File: src/rtl/mips_ctrl_pkg.sv
// mips_ctrl_pkg: shared state, opcode, funct and select encodings for the multicycle controller
package mips_ctrl_pkg;
  typedef enum logic [3:0] {
    S_FETCH    = 4'd0,
    S_DECODE   = 4'd1,
    S_MEMADR   = 4'd2,
    S_MEMREAD  = 4'd3,
    S_MEMWB    = 4'd4,
    S_MEMWRITE = 4'd5,
    S_EXECUTE  = 4'd6,
    S_ALUWB    = 4'd7,
    S_BRANCH   = 4'd8,
    S_ADDIEX   = 4'd9,
    S_ADDIWB   = 4'd10,
    S_JUMP     = 4'd11,
    S_HALT     = 4'd12
  } state_t;
  localparam logic [5:0] OP_RTYPE = 6'b000000;
  localparam logic [5:0] OP_LW    = 6'b100011;
  localparam logic [5:0] OP_SW    = 6'b101011;
  localparam logic [5:0] OP_BEQ   = 6'b000100;
  localparam logic [5:0] OP_ADDI  = 6'b001000;
  localparam logic [5:0] OP_J     = 6'b000010;
  localparam logic [5:0] FN_ADD = 6'b100000;
  localparam logic [5:0] FN_SUB = 6'b100010;
  localparam logic [5:0] FN_AND = 6'b100100;
  localparam logic [5:0] FN_OR  = 6'b100101;
  localparam logic [5:0] FN_SLT = 6'b101010;
  localparam logic [2:0] ALU_ADD = 3'b010;
  localparam logic [2:0] ALU_SUB = 3'b110;
  localparam logic [2:0] ALU_AND = 3'b000;
  localparam logic [2:0] ALU_OR  = 3'b001;
  localparam logic [2:0] ALU_SLT = 3'b111;
  localparam logic [1:0] SRCB_REG   = 2'b00;
  localparam logic [1:0] SRCB_FOUR  = 2'b01;
  localparam logic [1:0] SRCB_IMM   = 2'b10;
  localparam logic [1:0] SRCB_IMMSH = 2'b11;
  localparam logic [1:0] PC_ALU    = 2'b00;
  localparam logic [1:0] PC_ALUOUT = 2'b01;
  localparam logic [1:0] PC_JUMP   = 2'b10;
endpackage

File: src/rtl/alu_funct_decoder.sv
// alu_funct_decoder: maps an R-type funct field to its ALU operation and flags unsupported functs
module alu_funct_decoder
  import mips_ctrl_pkg::*;
(
  input  logic [5:0] funct,
  output logic [2:0] alu_control,
  output logic       funct_valid
);
  assign alu_control = funct == FN_SUB ? ALU_SUB :
                       funct == FN_AND ? ALU_AND :
                       funct == FN_OR  ? ALU_OR  :
                       funct == FN_SLT ? ALU_SLT : ALU_ADD;
  assign funct_valid = funct inside {FN_ADD, FN_SUB, FN_AND, FN_OR, FN_SLT};
endmodule

File: src/rtl/multicycle_controller.sv
// multicycle_controller: sequencing FSM driving the multicycle MIPS datapath with memory wait states
module multicycle_controller
  import mips_ctrl_pkg::*;
#(
  parameter bit HALT_ON_ILLEGAL = 1'b0
) (
  input  logic       CLOCK,
  input  logic       RESET,
  input  logic [5:0] Op,
  input  logic [5:0] Funct,
  input  logic       Zero,
  input  logic       MemReady,
  output logic       PCEn,
  output logic       IorD,
  output logic       MemRead,
  output logic       MemWrite,
  output logic       IRWrite,
  output logic       RegDst,
  output logic       MemToReg,
  output logic       RegWrite,
  output logic       ALUSrcA,
  output logic [1:0] ALUSrcB,
  output logic [2:0] ALUControl,
  output logic [1:0] PCSrc,
  output logic       Illegal,
  output logic [3:0] State
);
  state_t     state, state_n;
  logic [2:0] funct_alu;
  logic       funct_valid;
  logic       legal;
  alu_funct_decoder u_dec (
    .funct       (Funct),
    .alu_control (funct_alu),
    .funct_valid (funct_valid)
  );
  assign legal = Op inside {OP_LW, OP_SW, OP_BEQ, OP_ADDI, OP_J} || (Op == OP_RTYPE && funct_valid);
  assign State = state;
  // State register and sticky illegal-instruction flag
  always_ff @(posedge CLOCK or posedge RESET) begin
    if (RESET) begin
      state   <= S_FETCH;
      Illegal <= 1'b0;
    end else begin
      state <= state_n;
      if (state == S_DECODE && !legal) Illegal <= 1'b1;
    end
  end
  // Next-state selection; unreachable codes fall back to FETCH
  always_comb begin
    state_n = S_FETCH;
    case (state)
      S_FETCH:    state_n = MemReady ? S_DECODE : S_FETCH;
      S_DECODE:   state_n = (Op == OP_LW || Op == OP_SW)       ? S_MEMADR  :
                            (Op == OP_RTYPE && funct_valid)    ? S_EXECUTE :
                            Op == OP_BEQ                       ? S_BRANCH  :
                            Op == OP_ADDI                      ? S_ADDIEX  :
                            Op == OP_J                         ? S_JUMP    :
                            HALT_ON_ILLEGAL                    ? S_HALT    : S_FETCH;
      S_MEMADR:   state_n = Op == OP_SW ? S_MEMWRITE : S_MEMREAD;
      S_MEMREAD:  state_n = MemReady ? S_MEMWB : S_MEMREAD;
      S_MEMWRITE: state_n = MemReady ? S_FETCH : S_MEMWRITE;
      S_EXECUTE:  state_n = S_ALUWB;
      S_ADDIEX:   state_n = S_ADDIWB;
      S_HALT:     state_n = S_HALT;
      default:    state_n = S_FETCH;
    endcase
  end
  // Datapath controls decoded from state; enables are suppressed while reset is held
  always_comb begin
    PCEn       = 1'b0;
    IorD       = 1'b0;
    MemRead    = 1'b0;
    MemWrite   = 1'b0;
    IRWrite    = 1'b0;
    RegDst     = 1'b0;
    MemToReg   = 1'b0;
    RegWrite   = 1'b0;
    ALUSrcA    = 1'b0;
    ALUSrcB    = SRCB_REG;
    ALUControl = ALU_ADD;
    PCSrc      = PC_ALU;
    case (state)
      S_FETCH: begin
        MemRead = 1'b1;
        ALUSrcB = SRCB_FOUR;
        IRWrite = MemReady;
        PCEn    = MemReady;
      end
      S_DECODE:   ALUSrcB = SRCB_IMMSH;
      S_MEMADR: begin
        ALUSrcA = 1'b1;
        ALUSrcB = SRCB_IMM;
      end
      S_MEMREAD: begin
        IorD    = 1'b1;
        MemRead = 1'b1;
      end
      S_MEMWB: begin
        MemToReg = 1'b1;
        RegWrite = 1'b1;
      end
      S_MEMWRITE: begin
        IorD     = 1'b1;
        MemWrite = 1'b1;
      end
      S_EXECUTE: begin
        ALUSrcA    = 1'b1;
        ALUControl = funct_alu;
      end
      S_ALUWB: begin
        RegDst   = 1'b1;
        RegWrite = 1'b1;
      end
      S_BRANCH: begin
        ALUSrcA    = 1'b1;
        ALUControl = ALU_SUB;
        PCSrc      = PC_ALUOUT;
        PCEn       = Zero;
      end
      S_ADDIEX: begin
        ALUSrcA = 1'b1;
        ALUSrcB = SRCB_IMM;
      end
      S_ADDIWB:   RegWrite = 1'b1;
      S_JUMP: begin
        PCSrc = PC_JUMP;
        PCEn  = 1'b1;
      end
      default: ;
    endcase
    if (RESET) begin
      PCEn     = 1'b0;
      IRWrite  = 1'b0;
      RegWrite = 1'b0;
      MemWrite = 1'b0;
      MemRead  = 1'b0;
    end
  end
endmodule

File: config.mk
export PLATFORM = ihp-sg13g2
export DESIGN_NAME = multicycle_controller
export DESIGN_NICKNAME = d
export VERILOG_FILES = /design/src/rtl/mips_ctrl_pkg.sv /design/src/rtl/alu_funct_decoder.sv /design/src/rtl/multicycle_controller.sv
export SDC_FILE = /design/constraint.sdc
export NUM_CORES = 1
export LEC_CHECK = 0
export ABC_AREA = 1
export BUFFER_PORTS_ARGS = -buffer_cell sg13g2_buf_2
export CAP_MARGIN = 15
export CORE_AREA = 35 35 98 101
export DETAILED_ROUTE_END_ITERATION = 8
export DIE_AREA = 0 0 133 136
export PLACE_DENSITY = 0.55
export SETUP_SLACK_MARGIN = 0.5
export SLEW_MARGIN = 20
export SYNTH_ARGS = -nofsm -noshare
export SYNTH_HDL_FRONTEND = slang
export SYNTH_SLANG_ARGS = --single-unit
File: constraint.sdc
create_clock -name CLOCK -period 1.5 [get_ports CLOCK]
set_input_delay 0.3 -clock CLOCK [delete_from_list [all_inputs] [get_ports CLOCK]]
set_output_delay 0.3 -clock CLOCK [all_outputs]
set_load 0.01 [all_outputs]
==> run metrics <==
site row count=16; Final period util=80.2%; final worst slack=0.297 ns; antenna-violating nets left=0; ANT cells=0; vias in the first global route=925; most frequent cells in the layout=buf_2 (43), buf_1 (31), nand2_1 (14), nor2_2 (12), inv_1 (9); Worst Max-Slew Pin Slew=0.202 ns; setup violators final=0; Die Area=18100 um^2; total I/O pin count=37; CP cell instances=inv_4 -> nand2_2 -> buf_1 -> buf_8 -> or2_1 -> nor2_2 -> buf_2; status=finished, final reports clean; fmax=831 MHz; commonest non-fill, non-tap cell in the layout=buf_2; Critical Path Fanout Max=3; Synth Warn #=1; starting density of the core=27.9%; htree depth=1; clock buffer count from CTS=3; setup TNS=0 ns; Final Hold Fails=0; fraction of layout cells with a size suffix above 1=47.2%; first-pass GRT wire length=6030 um; final wirelength=4210 um; Placed Area=1400 um^2; min Tclk post-route=1.20 ns; Setup WS pre-CTS=0.320 ns; die height=136 um; RSZ-0062 raised after global routing=true; largest net degree at the start of global routing=7; CTS root buf=buf_2; total track usage=2.98%; synth unique cells=19; non-filler cells, final=178; flops & latches, synth=5; worst min path class=flop to flop; P&R area growth vs syn=71.4%; Nets=195; Max IR drop VDD=2920 uV; post-synthesis sequential area ratio=23.1%; Mapped Avg Cell Area=10.4 um^2; max-fanout violation count=0; Worst EP arrival=0.90 ns; relative slew slack=91.9%; fill count=256; placed insts=138; drt pass-1 iters=4; post-route cell area=1820 um^2; pwr dens=446 nW/um^2; max_cap viols=0; clock slew at reported path FFs=0.03 ns; Crit path required time=1.20 ns; CTS max path bufs=2; critical path endpoint category=primary output; routed via count=920; Synth Instances=102; Core Region=3800 um^2; DP HPWL=3230 um; Num Clock Sinks=5; I/O Buffers=36; CP Class=flop to primary output; initial antenna violation count=0; static leakage=0.132 uW; CP max-delay cell=dfrbpq_2; DRT iter0 DRCs=23; Synth Cell Area=1060 um^2; CTS tree=done; Setup Skew=0.000661 ns; Die X=133 um; Worst path max stage delay=0.20 ns; worst-skew pair later-pin latency=0.14 ns; Slew Viols, Final=0; Mapped Nets=118; routability cong.=0.540; Overall Power=811 uW; DRC viols=0; WL/cell=23.7 um; Startpoint Class=flop; Remaining Overflow, GRT=0; Vias per Instance=5.17; Tap Cells=0
worst paths after layout:
kind / depth (start not counted) / end / slack, ns / from
max: 7 / MemWrite / 0.30 / State[3]$_DFF_PP0_
max in group asynchronous: 2 / Illegal$_DFFE_PP0P_ / 0.95 / RESET
min: 2 / Illegal$_DFFE_PP0P_ / 0.28 / Illegal$_DFFE_PP0P_
max reg2reg: 12 / State[2]$_DFF_PP0_ / 0.34 / State[2]$_DFF_PP0_
min reg2reg: 2 / Illegal$_DFFE_PP0P_ / 0.28 / Illegal$_DFFE_PP0P_
min in group asynchronous: 2 / State[0]$_DFF_PP0_ / 0.53 / RESET
cells by family (layout without fill, tap and decap cells):
family / after synthesis / in the layout / synth area share (%)
AND/OR/NAND/NOR: 71 / 71 / 58.7
buffers and inverters: 14 / 90 / 7.88
AO/OA/AOI/OAI: 12 / 12 / 10.3
flip-flops: 5 / 5 / 23.1
per-stage QoR:
| step | hold slack (ns) | utilization (%) |
|---|---|---|
| after CTS | 0.287 | 43.5 |
| after detailed placement | 0.277 | 36.8 |
| after global placement | 0.275 | 36.8 |
| final | 0.282 | 47.8 |
| after global routing | 0.298 | 47.8 |
| after floorplan | 0.288 | - |
registers in the layout (all words and copies together), names as in the netlist:
register	flops
State	4
Illegal	1
Yosys cell counts:
master	number	area share, %
nand2b_1	4	3.4
nand3_1	7	6.0
nor2b_2	1	1.2
nand2_1	19	13
nor3_2	3	4.6
or2_1	1	0.86
nor2_2	3	3.1
nor2_1	16	11
inv_2	4	2.7
and2_1	2	1.7
nor2b_1	3	2.6
o21ai_1	7	6.0
dfrbpq_1	5	23
nor3_1	7	6.0
nand3b_1	1	1.2
nand4_1	3	3.1
a21oi_1	5	4.3
nand2_2	1	1.0
inv_1	10	5.1
metal layers:
metal   global-route usage [%]  wire, um
Metal2                    7.18      2240
Metal3                    5.00      1900
Metal4                       0        67
Metal5                       0         0
where the power goes:
group	total, uW	switching (uW)	internal, uW
Combinational	495	257	238
Clock	72.4	31.2	41.1
Sequential	243	23.0	220
critical path, delay by kind of cell, from the launching register on:
kind / cells / cell delay [ns]
buf+inv: 4 / 0.30
simple gates: 3 / 0.26
flops: 1 / 0.20
layout make-up:
| cell class | instances | area (um^2) | area share, % |
|---|---|---|---|
| Sequential cell | 5 | 252 | 13.9 |
| Clock buffer | 3 | 27.2 | 1.50 |
| Clock inverter | 1 | 5.44 | 0.300 |
| Timing Repair Buffer | 72 | 611 | 33.7 |
| Multi-Input combinational cell | 83 | 829 | 45.7 |
| Inverter | 14 | 90.7 | 5.00 |
timing repair:
action | 4_1_cts | 5_1_grt
setup buffers | 24 | 12
pin swaps | 10 | 15
resized for setup | 16 | 16
hold buffers | 0 | 0
setup endpoints to repair | 16 | 20
No activity file was read; power rests on OpenSTA's default activity.
